This design was run with modified .lib files in place of the original ASAP7 PDK's. Gate delays, capacitances and power were changed (see the excerpt below), so these are not the results of the original ASAP7. The PDK's .lef, .gds and wire RC files are unchanged.

==> src/rtl/dot_seq_ctrl.sv <==
// dot_seq_ctrl: byte-stream sequencer for the 4-lane 8-bit dot-product datapath.
// Collects data/weight bytes, launches the MAC, captures the result, and returns it as two 9-bit halves.
// Ports:
//   clk, rst_n          clock and synchronous active-low reset
//   in_byte/in_valid/in_is_weight/in_ready    operand byte stream (ready/valid)
//   mac_data, mac_weights, mac_result         datapath operands and result
//   out_half/out_hi/out_valid/out_ready       result halves (ready/valid)
//   weights_valid, busy                       status flags
module dot_seq_ctrl #(
   parameter int unsigned MAC_LATENCY = 1
) (
   input  logic        clk,
   input  logic        rst_n,
   input  logic [7:0]  in_byte,
   input  logic        in_valid,
   input  logic        in_is_weight,
   output logic        in_ready,
   output logic [31:0] mac_data,
   output logic [31:0] mac_weights,
   input  logic [17:0] mac_result,
   output logic [8:0]  out_half,
   output logic        out_hi,
   output logic        out_valid,
   input  logic        out_ready,
   output logic        weights_valid,
   output logic        busy
);

   typedef enum logic [1:0] {
      LOAD,
      WAIT,
      OUT_LO,
      OUT_HI
   } state_t;

   state_t      state, state_nx;
   logic [31:0] data_nx, wts_nx;
   logic [2:0]  dcnt, dcnt_nx;
   logic [2:0]  wcnt, wcnt_nx;
   logic [3:0]  wait_cnt, wait_nx;
   logic [17:0] res, res_nx;

   always_ff @(posedge clk) begin
      if (!rst_n) begin
         state       <= LOAD;
         mac_data    <= '0;
         mac_weights <= '0;
         dcnt        <= '0;
         wcnt        <= '0;
         wait_cnt    <= '0;
         res         <= '0;
      end else begin
         state       <= state_nx;
         mac_data    <= data_nx;
         mac_weights <= wts_nx;
         dcnt        <= dcnt_nx;
         wcnt        <= wcnt_nx;
         wait_cnt    <= wait_nx;
         res         <= res_nx;
      end
   end

   always_comb begin
      state_nx = state;
      data_nx  = mac_data;
      wts_nx   = mac_weights;
      dcnt_nx  = dcnt;
      wcnt_nx  = wcnt;
      wait_nx  = wait_cnt;
      res_nx   = res;
      unique case (state)
         LOAD: begin
            if (in_valid) begin
               if (in_is_weight) begin
                  wts_nx = {mac_weights[23:0], in_byte};
                  // a weight byte on a full vector restarts collection
                  wcnt_nx = (wcnt == 3'd4) ? 3'd1 : wcnt + 3'd1;
               end else begin
                  // data keeps shifting once full: sliding window
                  data_nx = {mac_data[23:0], in_byte};
                  dcnt_nx = (dcnt == 3'd4) ? 3'd4 : dcnt + 3'd1;
               end
            end
            if (dcnt_nx == 3'd4 && wcnt_nx == 3'd4) begin
               state_nx = WAIT;
               wait_nx  = 4'(MAC_LATENCY);
            end
         end
         WAIT: begin
            if (wait_cnt <= 4'd1) begin
               res_nx   = mac_result;
               wait_nx  = 4'd0;
               state_nx = OUT_LO;
            end else begin
               wait_nx = wait_cnt - 4'd1;
            end
         end
         OUT_LO: begin
            if (out_ready) state_nx = OUT_HI;
         end
         OUT_HI: begin
            if (out_ready) begin
               state_nx = LOAD;
               dcnt_nx  = 3'd0;
            end
         end
         default: state_nx = LOAD;
      endcase
   end

   assign in_ready      = (state == LOAD);
   assign busy          = !in_ready;
   assign out_valid     = (state == OUT_LO) || (state == OUT_HI);
   assign out_hi        = (state == OUT_HI);
   assign weights_valid = (wcnt == 3'd4);

   always_comb begin
      out_half = 9'd0;
      if (state == OUT_LO) out_half = res[8:0];
      if (state == OUT_HI) out_half = res[17:9];
   end

endmodule

==> config.mk <==
export PLATFORM = asap7
export DESIGN_NAME = dot_seq_ctrl
export DESIGN_NICKNAME = d
export VERILOG_FILES = /design/src/rtl/dot_seq_ctrl.sv
export SDC_FILE = /design/constraint.sdc
export NUM_CORES = 1
export LEC_CHECK = 0
export BUFFER_PORTS_ARGS = -buffer_cell BUFx4_ASAP7_75t_R
export CORE_AREA = 1 1 15.4 15.6
export CORNER = TC
export DETAILED_ROUTE_END_ITERATION = 16
export DIE_AREA = 0 0 16.4 16.6
export MAX_ROUTING_LAYER = M5
export SLEW_MARGIN = 20
export SYNTH_ARGS = -nofsm -noshare
export SYNTH_HDL_FRONTEND = slang
export SYNTH_SLANG_ARGS = --single-unit
export TC_NLDM_LIB_FILES = /design/modified/asap7sc7p5t_AO_RVT_TT_nldm_211120.lib /design/modified/asap7sc7p5t_INVBUF_RVT_TT_nldm_220122.lib /design/modified/asap7sc7p5t_OA_RVT_TT_nldm_211120.lib /design/modified/asap7sc7p5t_SIMPLE_RVT_TT_nldm_211120.lib /design/modified/asap7sc7p5t_SEQ_RVT_TT_nldm_220123.lib
==> constraint.sdc <==
# times in ps, capacitances in fF
create_clock -name clk -period 400 [get_ports clk]
set_input_delay 100 -clock clk [delete_from_list [all_inputs] [get_ports clk]]
set_output_delay 100 -clock clk [all_outputs]
set_load 5 [all_outputs]
==> asap7_excerpts/config.mk <==
# Some lines of asap7/config.mk
# The design's config.mk overrides what is set with ?=.
export DONT_USE_CELLS          = *x1p*_ASAP7* *xp*_ASAP7*
export DONT_USE_CELLS          += SDF* ICG*
export PLACE_DENSITY ?= 0.60
export MIN_ROUTING_LAYER       ?= M2
export MIN_CLK_ROUTING_LAYER   ?= M4
export MAX_ROUTING_LAYER       ?= M7
==> asap7_excerpts/tech.lef <==
# Some lines of asap7/lef/asap7_tech_1x_201209.lef
LAYER M2
  TYPE ROUTING ;
  DIRECTION HORIZONTAL ;
  WIDTH 0.018 ;
  PITCH 0.045 0.036 ;
END M2
LAYER M3
  TYPE ROUTING ;
  DIRECTION VERTICAL ;
  PITCH 0.036 ;
  WIDTH 0.018 ;
END M3
LAYER M4
  TYPE ROUTING ;
  DIRECTION HORIZONTAL ;
  PITCH 0.048 ;
  WIDTH 0.024 ;
END M4
LAYER M5
  TYPE ROUTING ;
  DIRECTION VERTICAL ;
  PITCH 0.048 ;
  WIDTH 0.024 ;
END M5
LAYER M6
  TYPE ROUTING ;
  DIRECTION HORIZONTAL ;
  PITCH 0.064 ;
  WIDTH 0.032 ;
END M6
LAYER M7
  TYPE ROUTING ;
  DIRECTION VERTICAL ;
  PITCH 0.064 ;
  WIDTH 0.032 ;
  TYPE ROUTING ;
  DIRECTION VERTICAL ;
END M7
# Some lines of asap7/lef/asap7sc7p5t_28_R_1x_220121a.lef
SITE asap7sc7p5t
  CLASS CORE ;
  SIZE 0.054 BY 0.270 ;
END asap7sc7p5t
==> asap7_excerpts/setRC.tcl <==
# Some lines of asap7/setRC.tcl
# Resistance in kohm and capacitance in fF, per um of wire. Final timing uses extracted values instead.
set_layer_rc -layer M2 -resistance 4.62311E-02 -capacitance 1.84542E-01
set_layer_rc -layer M3 -resistance 3.63251E-02 -capacitance 1.53955E-01
set_layer_rc -layer M4 -resistance 2.03083E-02 -capacitance 1.89434E-01
set_layer_rc -layer M5 -resistance 1.93005E-02 -capacitance 1.71593E-01
set_layer_rc -layer M6 -resistance 1.18619E-02 -capacitance 1.76146E-01
set_layer_rc -layer M7 -resistance 1.25311E-02 -capacitance 1.47030E-01
set_wire_rc -signal -resistance 3.23151E-02 -capacitance 1.73323E-01
set_wire_rc -clock -resistance 5.13971E-02 -capacitance 1.44549E-01
==> asap7_excerpts/modified/cells.lib <==
/* Modified .lib (not the original ASAP7 values) */
/* An excerpt, not the whole library; the values are the modified ones that the flow read. It holds,
   for a selection of cell families, the type with the most instances after synthesis (run 1). It
   also covers part of the worst setup path after layout (run 1). Delay tables are given for some
   arcs of that path, cut to the rows and columns near its slews and loads. Where several tables fit
   an arc's edges, the slowest sets its delay; tables that set no delay on this path are left out.
   The other tables are samples, cut to their first index points. Units and nominal conditions, the
   same in each file, are given once. Other cells, attributes and tables are omitted. */
/* /design/modified/asap7sc7p5t_AO_RVT_TT_nldm_211120.lib (modified) */
library (asap7sc7p5t_AO_RVT_TT_nldm_211120) {
  delay_model : table_lookup;
  capacitive_load_unit (1,ff);
  leakage_power_unit : "1pW";
  time_unit : "1ps";
  voltage_unit : "1V";
  input_threshold_pct_fall : 50;
  input_threshold_pct_rise : 50;
  nom_voltage : 0.7;
  output_threshold_pct_fall : 50;
  output_threshold_pct_rise : 50;
  slew_lower_threshold_pct_fall : 10;
  slew_lower_threshold_pct_rise : 10;
  slew_upper_threshold_pct_fall : 90;
  slew_upper_threshold_pct_rise : 90;
  lu_table_template (delay_template_7x7_x1) {
    variable_1 : input_net_transition;
    variable_2 : total_output_net_capacitance;
  }
  cell (AO21x1_ASAP7_75t_R) {
    area : 0.08748;
    leakage_power () {
      value : 177.146;
    }
    pin (Y) {
      direction : output;
      function : "(A1 * A2) + (B)";
      timing () {
        related_pin : "A1";
        timing_sense : positive_unate;
        timing_type : combinational;
        cell_rise (delay_template_7x7_x1) {
          index_1 ("5, 10");
          index_2 ("0.72, 1.44, 2.88");
          values ( \
            "17.6699, 21.1381, 27.4401", \
            "18.844, 22.3105, 28.6067" \
          );
        }
      }
    }
    pin (A1) {
      direction : input;
      capacitance : 0.650549;
    }
    pin (A2) {
      direction : input;
      capacitance : 0.666923;
    }
    pin (B) {
      direction : input;
      capacitance : 0.667762;
    }
  }
}
/* /design/modified/asap7sc7p5t_INVBUF_RVT_TT_nldm_220122.lib (modified) */
library (asap7sc7p5t_INVBUF_RVT_TT_nldm_211120) {
  lu_table_template (delay_template_7x7_x1) {
    variable_1 : input_net_transition;
    variable_2 : total_output_net_capacitance;
  }
  cell (BUFx2_ASAP7_75t_R) {
    area : 0.0729;
    leakage_power () {
      value : 246.931;
    }
    pin (Y) {
      direction : output;
      function : "A";
    }
    pin (A) {
      direction : input;
      capacitance : 0.726619;
    }
  }
  cell (BUFx6f_ASAP7_75t_R) {
    area : 0.1458;
    pin (Y) {
      direction : output;
      function : "A";
      timing () {
        related_pin : "A";
        timing_sense : positive_unate;
        timing_type : combinational;
        cell_fall (delay_template_7x7_x1) {
          index_1 ("20, 40, 80");
          index_2 ("2.88, 5.76");
          values ( \
            "27.2133, 30.053", \
            "34.9103, 37.8909", \
            "45.5405, 48.785" \
          );
        }
      }
    }
    pin (A) {
      direction : input;
      capacitance : 1.6359;
    }
  }
  cell (INVx1_ASAP7_75t_R) {
    area : 0.04374;
    leakage_power () {
      value : 131.99;
    }
    pin (Y) {
      direction : output;
      function : "!A";
      timing () {
        related_pin : "A";
        timing_sense : negative_unate;
        timing_type : combinational;
        cell_rise (delay_template_7x7_x1) {
          index_1 ("5, 10");
          index_2 ("0.72, 1.44, 2.88");
          values ( \
            "7.59787, 10.8254, 17.1331", \
            "9.5693, 12.7775, 19.0442" \
          );
        }
      }
    }
    pin (A) {
      direction : input;
      capacitance : 0.626127;
    }
  }
}
/* /design/modified/asap7sc7p5t_OA_RVT_TT_nldm_211120.lib (modified) */
library (asap7sc7p5t_OA_RVT_TT_nldm_211120) {
  lu_table_template (delay_template_7x7_x1) {
    variable_1 : input_net_transition;
    variable_2 : total_output_net_capacitance;
  }
  power_lut_template (power_template_7x7_x1) {
    variable_1 : input_transition_time;
    variable_2 : total_output_net_capacitance;
  }
  cell (OA211x2_ASAP7_75t_R) {
    area : 0.11664;
    leakage_power () {
      value : 183.797;
    }
    pin (Y) {
      direction : output;
      function : "(A1 * B * C) + (A2 * B * C)";
      timing () {
        related_pin : "C";
        timing_sense : positive_unate;
        timing_type : combinational;
        when : "(A1 * A2 * B)";
        cell_fall (delay_template_7x7_x1) {
          index_1 ("20, 40");
          index_2 ("1.44, 2.88");
          values ( \
            "59.3666, 65.1111", \
            "70.1813, 75.9174" \
          );
        }
      }
      internal_power () {
        related_pin : "C";
        when : "(!A1 * A2 * B)";
        rise_power (power_template_7x7_x1) {
          index_1 ("5, 10, 20");
          index_2 ("1.44, 2.88, 5.76");
          values ( \
            "0.184276, 0.190328, 0.198062", \
            "0.182345, 0.188535, 0.1968", \
            "0.180971, 0.186685, 0.194453" \
          );
        }
      }
    }
    pin (A1) {
      direction : input;
      capacitance : 0.507616;
    }
    pin (A2) {
      direction : input;
      capacitance : 0.537584;
    }
    pin (B) {
      direction : input;
      capacitance : 0.409564;
    }
    pin (C) {
      direction : input;
      capacitance : 0.420632;
    }
  }
}
/* /design/modified/asap7sc7p5t_SIMPLE_RVT_TT_nldm_211120.lib (modified) */
library (asap7sc7p5t_SIMPLE_RVT_TT_nldm_211120) {
  lu_table_template (delay_template_7x7_x1) {
    variable_1 : input_net_transition;
    variable_2 : total_output_net_capacitance;
  }
  power_lut_template (power_template_7x7_x1) {
    variable_1 : input_transition_time;
    variable_2 : total_output_net_capacitance;
  }
  cell (AND2x2_ASAP7_75t_R) {
    area : 0.08748;
    leakage_power () {
      value : 172.254;
    }
    pin (Y) {
      direction : output;
      function : "(A * B)";
      timing () {
        related_pin : "A";
        timing_sense : positive_unate;
        timing_type : combinational;
        cell_rise (delay_template_7x7_x1) {
          index_1 ("5, 10, 20");
          index_2 ("1.44, 2.88, 5.76");
          values ( \
            "27.274, 32.3033, 41.0413", \
            "28.9741, 33.9883, 42.7599", \
            "32.2144, 37.2199, 45.9691" \
          );
        }
      }
    }
    pin (A) {
      direction : input;
      capacitance : 0.628324;
    }
    pin (B) {
      direction : input;
      capacitance : 0.684219;
    }
  }
  cell (NAND2x1_ASAP7_75t_R) {
    area : 0.08748;
    leakage_power () {
      value : 149.626;
    }
    pin (Y) {
      direction : output;
      function : "(!A) + (!B)";
      timing () {
        related_pin : "A";
        timing_sense : negative_unate;
        timing_type : combinational;
        cell_fall (delay_template_7x7_x1) {
          index_1 ("10, 20, 40");
          index_2 ("0.72, 1.44, 2.88");
          values ( \
            "13.9235, 17.2861, 23.8706", \
            "16.806, 20.7626, 27.7886", \
            "20.8914, 25.7684, 33.9812" \
          );
        }
      }
      internal_power () {
        related_pin : "B";
        rise_power (power_template_7x7_x1) {
          index_1 ("5, 10");
          index_2 ("0.72, 1.44, 2.88");
          values ( \
            "0.116337, 0.120965, 0.124713", \
            "0.11176, 0.115386, 0.11958" \
          );
        }
      }
    }
    pin (A) {
      direction : input;
      capacitance : 1.109;
    }
    pin (B) {
      direction : input;
      capacitance : 1.10917;
    }
  }
  cell (NOR2x1_ASAP7_75t_R) {
    area : 0.08748;
    leakage_power () {
      value : 106.682;
    }
    pin (Y) {
      direction : output;
      function : "(!A * !B)";
      timing () {
        related_pin : "A";
        timing_sense : negative_unate;
        timing_type : combinational;
        cell_rise (delay_template_7x7_x1) {
          index_1 ("5, 10");
          index_2 ("0.72, 1.44");
          values ( \
            "10.8255, 14.098", \
            "12.5793, 15.8777" \
          );
        }
      }
    }
    pin (A) {
      direction : input;
      capacitance : 1.23167;
    }
    pin (B) {
      direction : input;
      capacitance : 1.25113;
    }
  }
  cell (OR3x1_ASAP7_75t_R) {
    area : 0.08748;
    leakage_power () {
      value : 133.362;
    }
    pin (Y) {
      direction : output;
      function : "(A) + (B) + (C)";
      timing () {
        related_pin : "A";
        timing_sense : positive_unate;
        timing_type : combinational;
        cell_rise (delay_template_7x7_x1) {
          index_1 ("5, 10, 20");
          index_2 ("0.72, 1.44");
          values ( \
            "13.8369, 17.0196", \
            "15.5796, 18.7563", \
            "18.5696, 21.754" \
          );
        }
      }
    }
    pin (A) {
      direction : input;
      capacitance : 0.721641;
    }
    pin (B) {
      direction : input;
      capacitance : 0.674736;
    }
    pin (C) {
      direction : input;
      capacitance : 0.675085;
    }
  }
  cell (XNOR2x2_ASAP7_75t_R) {
    area : 0.16038;
    leakage_power () {
      value : 380.825;
    }
    pin (Y) {
      direction : output;
      function : "(A * B) + (!A * !B)";
      timing () {
        related_pin : "A";
        timing_sense : positive_unate;
        timing_type : combinational;
        when : "B";
        cell_rise (delay_template_7x7_x1) {
          index_1 ("5, 10");
          index_2 ("1.44, 2.88");
          values ( \
            "26.5895, 31.0768", \
            "27.9914, 32.4782" \
          );
        }
      }
    }
    pin (A) {
      direction : input;
      capacitance : 0.914296;
    }
    pin (B) {
      direction : input;
      capacitance : 0.883927;
    }
  }
}
/* /design/modified/asap7sc7p5t_SEQ_RVT_TT_nldm_220123.lib (modified) */
library (asap7sc7p5t_SEQ_RVT_TT_nldm_220123) {
  lu_table_template (delay_template_7x7) {
    variable_1 : input_net_transition;
    variable_2 : total_output_net_capacitance;
  }
  power_lut_template (passive_power_template_7x1) {
    variable_1 : input_transition_time;
  }
  cell (DFFHQNx1_ASAP7_75t_R) {
    area : 0.2916;
    leakage_power () {
      value : 464.069;
    }
    pin (QN) {
      direction : output;
      function : "IQN";
    }
    pin (CLK) {
      direction : input;
      capacitance : 0.50322;
      internal_power () {
        when : "(!D * !QN)";
        fall_power (passive_power_template_7x1) {
          index_1 ("5, 10");
          values ( \
            "0.522192, 0.519069" \
          );
        }
      }
    }
    pin (D) {
      direction : input;
      capacitance : 0.592351;
    }
    ff (IQN,IQNN) {
      clocked_on : "CLK";
      next_state : "!D";
    }
  }
  cell (DFFHQNx2_ASAP7_75t_R) {
    area : 0.30618;
    pin (QN) {
      direction : output;
      function : "IQN";
      timing () {
        related_pin : "CLK";
        timing_sense : non_unate;
        timing_type : rising_edge;
        cell_rise (delay_template_7x7) {
          index_1 ("20, 40");
          index_2 ("5.76, 11.52");
          values ( \
            "83.3186, 99.5417", \
            "89.4497, 105.67" \
          );
        }
      }
    }
    pin (CLK) {
      direction : input;
      capacitance : 0.503351;
    }
    pin (D) {
      direction : input;
      capacitance : 0.592571;
    }
    ff (IQN,IQNN) {
      clocked_on : "CLK";
      next_state : "!D";
    }
  }
}
The following results are with the modified .lib, not the original.
## Word-level counts from Yosys, hierarchy flattened

Cells that the tools add are included.
Widths: inputs -> output; s select.

| word-level totals | value |
|---|---|
| flip-flop bits (word level) | 94 |
| input bits | 31 |
| output and inout port bits | 78 |
| logic and storage cells | 55 |

| cells by class | value |
|---|---|
| add/subtract/negate cells | 3 |
| magnitude comparators | 1 |
| eq/ne operators | 11 |
| multiplexer cells | 20 |
| bitwise logic cells | 1 |
| reduce and logical (&&, ||, !) cells | 12 |

Operators with widths:

| cell | count |
|---|---|
| $mux 3 | 9 |
| $mux 9 | 2 |
| $eq 3x3->1 const B | 4 |
| $mux 2 | 4 |
| $mux 4 | 2 |
| $pmux 2 s4 | 1 |
| $pmux 4 s2 | 1 |
| $add 3x1->3 const B | 2 |
| $pmux 3 s2 | 1 |
| $reduce_and 2->1 | 3 |
| $reduce_and 3->1 | 2 |
| $eq 2x2->1 const B | 2 |
| $le 4x1->1 const B | 1 |
| $ne 2x1->1 const B | 2 |
| $ne 2x2->1 const B | 2 |
| $reduce_and 4->1 | 1 |
| $reduce_bool 2->1 | 2 |
| $sub 4x1->4 const B | 1 |
| $eq 2x1->1 const B | 1 |
| $logic_not 2->1 | 1 |
| $logic_and 1x1->1 | 1 |
| $logic_not 1->1 | 1 |
| $logic_or 1x1->1 | 1 |
| $not 1->1 | 1 |

## Longest topological paths before layout

Gate-level depths: netlist (run 1).

| logic depth | value |
|---|---|
| word-level depth | 9 |
| depth in mapped cells | 7 |
| depth with buffers taken out | 6 |

## Worst setup path after synthesis (run 1)

Ideal clock, no wire load.

| timing | value |
|---|---|
| kind | register -> output |
| start point | register state[1] |
| end point | output port out_half[0] |
| data arrival time | 256.7 ps |
| required time | 300.0 ps |
| slack | 43.3 ps |
| cell stages (with the launch flop) | 5 |
| path buffers | 2 |
| cell sequence | DFFHQNx1 -> BUFx6f -> INVx1 -> BUFx2 -> OA211x2 |

| on the way | value |
|---|---|
| cells in the longest elaborated chain, start to end | 3 |
| elaborated cells between the ends (all ways) | 4 |
| classes of those cells | eq/ne (2); mux (2) |

Ends and longest elaborated chain:

| what | RTL line | text |
|---|---|---|
| from (decl) | 36 | `state_t state, state_nx;` |
| from (signal assigned) | 53 | `state <= state_nx;` |
| $eq 2x2->1 | 119 | `if (state == OUT_LO) out_half = res[8:0];` |
| $mux 9 | 119 |  |
| $mux 9 * | 120 | `if (state == OUT_HI) out_half = res[17:9];` |
| to (decl) | 21 | `output logic [8:0] out_half,` |

Mark *: on every way between the ends. The rest lies on a longest branch, timed or not.

## Worst setup path after layout (run 1)

| timing | value |
|---|---|
| start point | register state[0] |
| end point | output port out_half[5] |

The elaborated chain is that of the path after synthesis.

## Cells and area after synthesis (run 1), for the excerpt's cell types

Instances and area:

| library cell | count | total area (µm²) |
|---|---|---|
| OA211x2 | 97 | 11.314 |
| DFFHQNx1 | 94 | 27.410 |
| INVx1 | 87 | 3.805 |
| NAND2x1 | 52 | 4.549 |
| OR3x1 | 43 | 3.762 |
| BUFx2 | 27 | 1.968 |
| AO21x1 | 9 | 0.787 |
| AND2x2 | 7 | 0.612 |
| BUFx6f | 5 | 0.729 |
| NOR2x1 | 3 | 0.262 |
| XNOR2x2 | 1 | 0.160 |
| other types (19) | 51 | 5.715 |
| all cells | 476 | 61.076 |

## Slew, load and delay along the final worst setup path (run 1)

With extracted wires. A load is pins plus wire; the timer also models wire resistance, so a delay can differ from the table's value at that load.

| launch | value |
|---|---|
| kind | register -> output |
| clock arrival at the launching flip-flop | 93.3 ps |

Arc by arc:

| library cell | pins | transitions | input wire delay (ps) | input slew (ps) | load capacitance (fF) | cell delay (ps) |
|---|---|---|---|---|---|---|
| DFFHQNx2 | CLK -> QN | rise -> rise | 0.0 | 39.6 | 7.98 | 95.1 |
| BUFx6f | A -> Y | rise -> rise | 0.9 | 59.3 | 7.11 | 39.7 |
| NAND2x1 | A -> Y | rise -> fall | 1.4 | 22.0 | 0.54 | 16.2 |
| OA211x2 | C -> Y | fall -> fall | 0.0 | 20.8 | 1.70 | 60.8 |
| BUFx6f | A -> Y | fall -> fall | 0.1 | 23.0 | 5.15 | 30.4 |

| end of the path | value |
|---|---|
| data arrival time | 338.5 ps |
| required time | 300.0 ps |
| slack | -38.5 ps |

The following results are with the modified .lib, not the original.
==> results of run 1 <==
per-stage QoR:
| stage | cell area (um2) | TNS [ps] | util | power [uW] |
|---|---|---|---|---|
| finish | 77.7 | -356 | 0.378 | 523 |
| global route | 77.7 | -559 | 0.378 | 540 |
| CTS | 77.3 | -401 | 0.376 | 528 |
| detailed placement | 73.9 | 0 | 0.359 | 379 |
| global placement | 73.9 | 0 | 0.359 | 378 |
| floorplan | 61.1 | 0 | - | 349 |
layout make-up:
class	count	area, um2	area share
flip-flops and latches	94	27.5	0.353
clock buffers	10	1.06	0.0137
well taps	106	3.09	0.0398
clock inverters	6	1.05	0.0135
inverters	89	3.99	0.0514
multi-input cells	261	27.0	0.348
repair buffers	132	14.1	0.181
path summary, 6_finish.rpt:
kind,start,to,slack (ps)
max reg2reg,state[0]$_SDFFE_PN0P_,mac_weights[5]$_SDFFE_PN0P_,7
max,state[0]$_SDFFE_PN0P_,out_half[5],-38
min reg2reg,wcnt[2]$_SDFFE_PN0P_,wcnt[2]$_SDFFE_PN0P_,79
min,mac_result[15],res[15]$_SDFFE_PN0P_,55
state kept, by name (all words and copies together), names as in the netlist:
name         flops
dcnt             3
mac_data        32
mac_weights     32
res             18
state            2
wait_cnt         4
wcnt             3
critical path: stages, from the launching register on:
cell,delay [ps]
DFFHQNx2,95
BUFx6f,40
NAND2x1,16
OA211x2,61
BUFx6f,30
metal layers:
metal  track usage  routed length, um
M5          0.0196                 49
M4          0.0258                110
M7               -                  0
M6               -                  0
M3           0.114                640
M2           0.143                588
kinds of logic after synthesis:
family          synth area share
flops                      0.449
compound gates             0.236
xor+xnor                 0.00263
buf+inv                    0.111
simple gates               0.202
synth_stat cells:
master / instances
AO21x1: 9
AND4x1: 1
INVx1: 87
BUFx2: 27
XNOR2x2: 1
OR2x2: 17
AND3x1: 5
OA211x2: 97
INVx5: 1
NAND2x2: 2
NAND2x1: 52
OR4x1: 2
AOI211x1: 1
AO31x2: 2
NOR2x1: 3
BUFx6f: 5
OAI21x1: 2
DFFHQNx1: 94
AO22x1: 1
AO221x1: 2
AND2x2: 7
INVx2: 1
AND3x4: 1
BUFx3: 1
OR3x1: 43
AOI21x1: 4
NAND3x1: 2
OA21x2: 3
AO32x1: 2
OR5x1: 1
power by group through the flow:
stage | Sequential (uW) | Clock, uW | Combinational, uW
after floorplan | 282 | 0 | 67.5
after global placement | 283 | 0 | 95.2
after detailed placement | 283 | 0 | 95.6
after CTS | 272 | 160 | 95.9
after global routing | 272 | 167 | 101
final | 272 | 155 | 95.9
timing repair:
action	in CTS	in global routing
resized for setup	32	4
cloned	3	2
endpoints found under the setup margin	14	44
setup buffers	5	1
pin swaps	8	2
==> results_dict.tcl, run 1 <==
set metrics [dict create \
    outcome "finished with violations" \
    violations "setup timing" \
    critical_path_class "reg -> out" \
    wl_um 1390 \
    worst_setup_path_end_kind "primary output" \
    hold_class "in -> reg" \
    clockPowerShare 0.297 \
    ys_warn_count 1 \
    final_common_cell "BUFx4" \
    hpwl_um 943 \
    critPathRequiredTime_ps 300 \
    hold_viol_final 0 \
    finalNetCount 618 \
    grt_pass1_wl_um 2160 \
    clock_latency_ps 93 \
    yosysSeqAreaShare 0.449 \
    fin_ws_ps -38.5 \
    path_clk_slew_ps 41 \
    drtPass1Iterations 4 \
    synth_area_leaders "DFFHQNx1 45%, OA211x2 19%, NAND2x1 7.4%" \
    die_h_um 16.6 \
    clk_path_buf_depth 2 \
    synth-seq-cells 94 \
    wire_per_inst_um 1.99 \
    drt_iter0_markers 118 \
    worstMarginPinSlew_ps 125 \
    cts_tree "done" \
    syn_avg_cell_area_um2 0.128 \
    comb_power_share 0.183 \
    io_buffers 108 \
    grt_pass1_vias 4279 \
    grt_overflow 0 \
    hold_depth 2 \
    pwr-share-seq 0.519 \
    rsz0062_at_grt "true" \
    reg2reg_depth 7 \
    whs_ps 54.7 \
    htree_levels 3 \
    start_util 0.297 \
    cp.arrival_ps 338 \
    drive_gt1_frac 0.483 \
    setup_viol 11 \
    numCtsBuffers 9 \
    p_per_area_nw_per_um2 6730 \
    cp_max_fo 5 \
    fp.dieW_um 16.4 \
    switchingPower_uw 175 \
    synth_top_area_frac 0.449 \
    core_um2 206 \
    cts_root_buf "BUFx4" \
    grt_max_degree 53 \
    area_growth_pct 27.3 \
    n_antenna_cell 0 \
    rows 53 \
    antenna_left 0 \
    synthesis.instances 476 \
    place_ws_ps 22.4 \
    fin_crit_sh 1.10 \
    critPathLaunchType "register" \
    fmax_ghz 2.28 \
    fill_cells 995 \
    fin_crit_ps 438 \
    die_area_um2 272 \
    drv_slew 0 \
    finalClockSkew_ps 6.74 \
    vias_per_cell 6.50 \
    dp_cells 671 \
    track_usage 0.0801 \
    synth_largest_area_cell "DFFHQNx1" \
    ir_drop_mv 1.84 \
    clock_sinks 94 \
    synth_nets 507 \
    gp_congestion 0.560 \
    final_cell_mix "106 x BUFx4, 97 x OA211x2, 91 x DFFHQNx1" \
    drc 0 \
    relSlewSlack 0.609 \
    syn-cell-area_um2 61.1 \
    final_cell_count_no_fill 698 \
    cellInternalPower_uw 348 \
    p_leak_uw 0.141 \
    sw_frac_of_total 0.334 \
    cts_hold_buffers 0 \
    vias 4539 \
    io_pins 109 \
    drv_cap 0 \
    ys_types 30 \
]
Note: power is estimated with default switching activity, not from simulation.
==> run 2, diff against run 1 <==
--- a/config.mk
+++ b/config.mk
@@ -10,9 +10,11 @@
 export CORNER = TC
 export DETAILED_ROUTE_END_ITERATION = 16
 export DIE_AREA = 0 0 16.4 16.6
+export GPL_ROUTABILITY_DRIVEN = 1
 export MAX_ROUTING_LAYER = M5
 export SLEW_MARGIN = 20
 export SYNTH_ARGS = -nofsm -noshare
 export SYNTH_HDL_FRONTEND = slang
 export SYNTH_SLANG_ARGS = --single-unit
 export TC_NLDM_LIB_FILES = /design/modified/asap7sc7p5t_AO_RVT_TT_nldm_211120.lib /design/modified/asap7sc7p5t_INVBUF_RVT_TT_nldm_220122.lib /design/modified/asap7sc7p5t_OA_RVT_TT_nldm_211120.lib /design/modified/asap7sc7p5t_SIMPLE_RVT_TT_nldm_211120.lib /design/modified/asap7sc7p5t_SEQ_RVT_TT_nldm_220123.lib
+export TNS_END_PERCENT = 30
The following results are with the modified .lib, not the original.
==> run 2 against run 1 <==
The flow still finishes with violations (setup timing). Register-to-register slack improved by 6 ps. Non-clock buffer count fell by 8. Critical path depth unchanged. Flip-flop and latch count unchanged. Combinational power decreased by 1%. Routed wire length down 4.4%. Maximum frequency is 0.10% lower. Die area unchanged. Via count decreased by 0.53%. Critical path type unchanged.
==> results_dict.tcl, run 2 (synthesized netlist as in run 1, its figures left out) <==
set metrics [dict create \
    outcome "finished with violations" \
    violations "setup timing" \
    htree_levels 3 \
    gp_congestion 0.560 \
    start_util 0.297 \
    clock_sinks 94 \
    hold_class "in -> reg" \
    grt_overflow 0 \
    critical_path_class "reg -> out" \
    wire_per_inst_um 1.93 \
    n_antenna_cell 0 \
    fmax_ghz 2.28 \
    area_growth_pct 25.8 \
    fp.dieW_um 16.4 \
    critPathLaunchType "register" \
    vias 4515 \
    io_pins 109 \
    clk_path_buf_depth 2 \
    worst_setup_path_end_kind "primary output" \
    clock_latency_ps 94 \
    rows 53 \
    io_buffers 108 \
    grt_pass1_vias 4259 \
    final_common_cell "BUFx4" \
    fin_ws_ps -38.9 \
    relSlewSlack 0.575 \
    cp_max_fo 5 \
    drv_slew 0 \
    critPathRequiredTime_ps 300 \
    drc 0 \
    hold_viol_final 0 \
    drt_iter0_markers 92 \
    cts_tree "done" \
    ir_drop_mv 1.84 \
    drive_gt1_frac 0.475 \
    finalNetCount 609 \
    finalClockSkew_ps 7.66 \
    grt_max_degree 53 \
    drtPass1Iterations 3 \
    cts_hold_buffers 0 \
    cts_root_buf "BUFx4" \
    reg2reg_slack_ps 13 \
    multi_input_area_um2 26.9 \
    track_usage 0.0786 \
    hpwl_um 943 \
    final_cell_mix "106 x BUFx4, 97 x OA211x2, 91 x DFFHQNx1" \
    vias_per_cell 6.55 \
    numCtsBuffers 9 \
    power_uw 522 \
    seq_area_um2 27.5 \
    core_um2 206 \
    p_leak_uw 0.137 \
    path_clk_slew_ps 41 \
    fin_util 0.374 \
    fin_crit_sh 1.10 \
    drv_cap 0 \
    fin_crit_ps 439 \
    wl_um 1330 \
    rsz0062_at_grt "true" \
    die_h_um 16.6 \
    antenna_left 0 \
    die_area_um2 272 \
    finalSetupTns_ps -386 \
    worstMarginPinSlew_ps 136 \
    p_per_area_nw_per_um2 6800 \
    finalInstanceArea_um2 76.8 \
    m4_usage 0.0245 \
    largestRegisters "mac_data (32), mac_weights (32), res (18)" \
    cp.arrival_ps 339 \
    grt_pass1_wl_um 2130 \
    m2_usage 0.142 \
    fill_cells 985 \
    setup_viol 12 \
    grt_use_m3 0.111 \
    grt-busiest-layer "M2" \
    placed_cell_area_um2 73.9 \
]
[run 2: timing repair]
item / CTS / global route
resized for setup: 32 / 1
pin swaps: 4 / 1
setup endpoints to repair: 14 / 13
setup buffers: 0 / 0
cloned: 2 / 0
[run 2: final timing paths]
path                          endpoint                  start  cells after the start
max                        out_half[8]  state[0]$_SDFFE_PN0P_                      4
min reg2reg       wcnt[2]$_SDFFE_PN0P_   wcnt[2]$_SDFFE_PN0P_                      2
min               res[15]$_SDFFE_PN0P_         mac_result[15]                      2
max reg2reg  mac_data[20]$_SDFFE_PN0P_  state[0]$_SDFFE_PN0P_                      5
[run 2: area by class of cell]
cell class / count / share of cell area
clock buffer: 10 / 0.0139
clock inverter: 6 / 0.0137
inverter: 89 / 0.0520
multi-input combinational: 260 / 0.350
sequential: 94 / 0.357
tap: 106 / 0.0402
timing repair buffer: 124 / 0.173
[run 2: per-stage QoR]
stage / hold WS [ps] / std cells / setup slack [ps]
finish: 55.0 / 689 / -38.9
global route: 46.1 / 689 / -52.3
detailed placement: 77.7 / 671 / 22.4
CTS: 51.8 / 689 / -42.2
floorplan: 73.2 / 476 / 43.3
global placement: 75.3 / 671 / 26.2
[run 2: power by group]
part	switching, uW	internal [uW]	leakage, uW	total (uW)
clock network	112	43.7	0.00432	156
logic	55.3	39.4	0.0904	94.8
registers	7.11	265	0.0427	272
total	174	348	0.137	522
[run 2: critical path: stages (launching register included)]
cell	delay, ps
DFFHQNx2	96
BUFx6f	40
NAND2x1	17
OA211x2	59
BUFx6f	31
[run 2: routing by layer]
layer / wire length [um] / part of all wire
M6: 0 / 0
M4: 101 / 0.076
M3: 616 / 0.46
M7: 0 / 0
M5: 51 / 0.038
M2: 559 / 0.42
==> run 3, diff against run 2 <==
--- a/config.mk
+++ b/config.mk
@@ -5,7 +5,7 @@
 export SDC_FILE = /design/constraint.sdc
 export NUM_CORES = 1
 export LEC_CHECK = 0
-export BUFFER_PORTS_ARGS = -buffer_cell BUFx4_ASAP7_75t_R
+export BUFFER_PORTS_ARGS = -buffer_cell BUFx2_ASAP7_75t_R
 export CORE_AREA = 1 1 15.4 15.6
 export CORNER = TC
 export DETAILED_ROUTE_END_ITERATION = 16
==> constraint.sdc (replaced) <==
# times in ps, capacitances in fF
create_clock -name clk -period 400 [get_ports clk]
set_input_delay 60 -clock clk [delete_from_list [all_inputs] [get_ports clk]]
set_output_delay 60 -clock clk [all_outputs]
set_load 5 [all_outputs]
The following results are with the modified .lib, not the original.
==> run 3 against run 2 <==
The flow now finishes without violations. Worst setup slack better by 41 ps. Flip-flop and latch count did not move. Sequential share of layout area grew 1.5 points. Clock power decreased by 9.6%. Register-to-register slack gained 8 ps. Largest cell class unchanged. Global-route usage shrank 0.14 points. Utilization fell by 1.6 points.
==> results_dict.tcl, run 3 (synthesized netlist as in run 1, its figures left out) <==
set metrics [dict create \
    outcome "complete, no violations" \
    grt_overflow 0 \
    cts_root_buf "BUFx4" \
    reg2reg_depth 5 \
    seq_area_um2 27.4 \
    drtPass1Iterations 4 \
    place_ws_ps 35.6 \
    cp_max_fo 6 \
    dp_cells 668 \
    grt_max_degree 65 \
    critPathLaunchType "register" \
    hpwl_um 929 \
    cts_hold_buffers 0 \
    vias_per_cell 6.61 \
    worstMarginPinSlew_ps 137 \
    die_h_um 16.6 \
    worst_setup_path_end_kind "primary output" \
    critical_path_class "reg -> out" \
    n_antenna_cell 0 \
    wire_per_inst_um 1.93 \
    vias 4560 \
    area_growth_pct 20.5 \
    htree_levels 3 \
    drc 0 \
    drv_cap 0 \
    clock_sinks 94 \
    grt_pass1_wl_um 2100 \
    finalNetCount 611 \
    clk_path_buf_depth 2 \
    cts_tree "done" \
    wl_um 1330 \
    drv_slew 0 \
    rsz0062_at_grt "true" \
    cp.arrival_ps 338 \
    grt_pass1_vias 4359 \
    antenna_left 0 \
    rows 53 \
    fin_crit_ps 398 \
    gp_congestion 0.584 \
    largestRegisters "mac_data (32), mac_weights (32), res (18)" \
    start_util 0.297 \
    fin_crit_sh 0.994 \
    hold_class "in -> reg" \
    drt_iter0_markers 108 \
    die_area_um2 272 \
    critPathRequiredTime_ps 340 \
    track_usage 0.0772 \
    p_leak_uw 0.124 \
    final_cell_mix "98 x BUFx2, 97 x OA211x2, 92 x DFFHQNx1" \
    final_common_cell "BUFx2" \
    drive_gt1_frac 0.471 \
    clock_latency_ps 92 \
    multi_input_area_um2 26.9 \
    path_clk_slew_ps 37 \
    finalClockSkew_ps 6.66 \
    p_per_area_nw_per_um2 6800 \
    hold_depth 2 \
    setup_viol 0 \
    core_um2 206 \
    fp.dieW_um 16.4 \
    io_pins 109 \
    fill_cells 1001 \
    relSlewSlack 0.571 \
    fin_ws_ps 2.49 \
    final_cell_count_no_fill 690 \
    ir_drop_mv 1.57 \
    hold_viol_final 0 \
    fmax_ghz 2.52 \
    numCtsBuffers 9 \
    io_buffers 108 \
]
run 3: changes by cell type in the layout (fill, tap and decap cells not counted), sizes merged:
cell and delta:
BUF +2, CKINVDC -1
run 3: cell type report:
cell class | instances | share of cell area
Clock buffer | 10 | 0.0145
Clock inverter | 5 | 0.00832
Inverter | 89 | 0.0541
Multi-Input combinational cell | 260 | 0.366
Sequential cell | 94 | 0.373
Tap cell | 106 | 0.0420
Timing Repair Buffer | 126 | 0.143
run 3: critical path, stage by stage, from the launching register on:
cell and delay [ps]:
DFFHQNx2 94, BUFx6f 42, NAND2x1 17, OA211x2 61, BUFx6f 31
run 3: where the power goes:
part           switching (uW)  total [uW]  internal, uW  leakage, uW
logic                    55.2        87.4          32.1       0.0783
clock network             101         141          39.9      0.00347
registers                7.23         272           265       0.0426
total                     164         501           337        0.124
run 3: path summary, 6_finish.rpt:
check	endpoint	start	slack, ps
min	res[10]$_SDFFE_PN0P_	mac_result[10]	9
max	out_half[0]	state[0]$_SDFFE_PN0P_	2
max reg2reg	mac_data[20]$_SDFFE_PN0P_	state[0]$_SDFFE_PN0P_	21
min reg2reg	wcnt[2]$_SDFFE_PN0P_	wcnt[2]$_SDFFE_PN0P_	77
run 3: layer usage:
layer  wire (um)  track usage
M7             0            -
M6             0            -
M5            62       0.0215
M4           107       0.0231
M3           600        0.111
M2           561        0.136
run 3: per-stage QoR:
step / util / cell area, um2 / setup TNS [ps] / hold slack, ps / total power (uW)
3_3_place_gp: 0.343 / 70.5 / 0 / 75.7 / 371
2_1_floorplan: - / 61.1 / 0 / 73.2 / 349
4_1_cts: 0.355 / 72.9 / -22.9 / 4.86 / 506
5_1_grt: 0.358 / 73.6 / -64.1 / 0.818 / 518
6_report: 0.358 / 73.6 / 0 / 9.43 / 501
3_5_place_dp: 0.343 / 70.5 / 0 / 76.8 / 371
run 3: what timing repair did:
| action | CTS | global route |
|---|---|---|
| endpoints found under the setup margin | 11 | 10 |
| setup buffers | 2 | 2 |
| gates cloned | 2 | 1 |
| gates resized for setup | 21 | 12 |
| pin swaps | 1 | 2 |
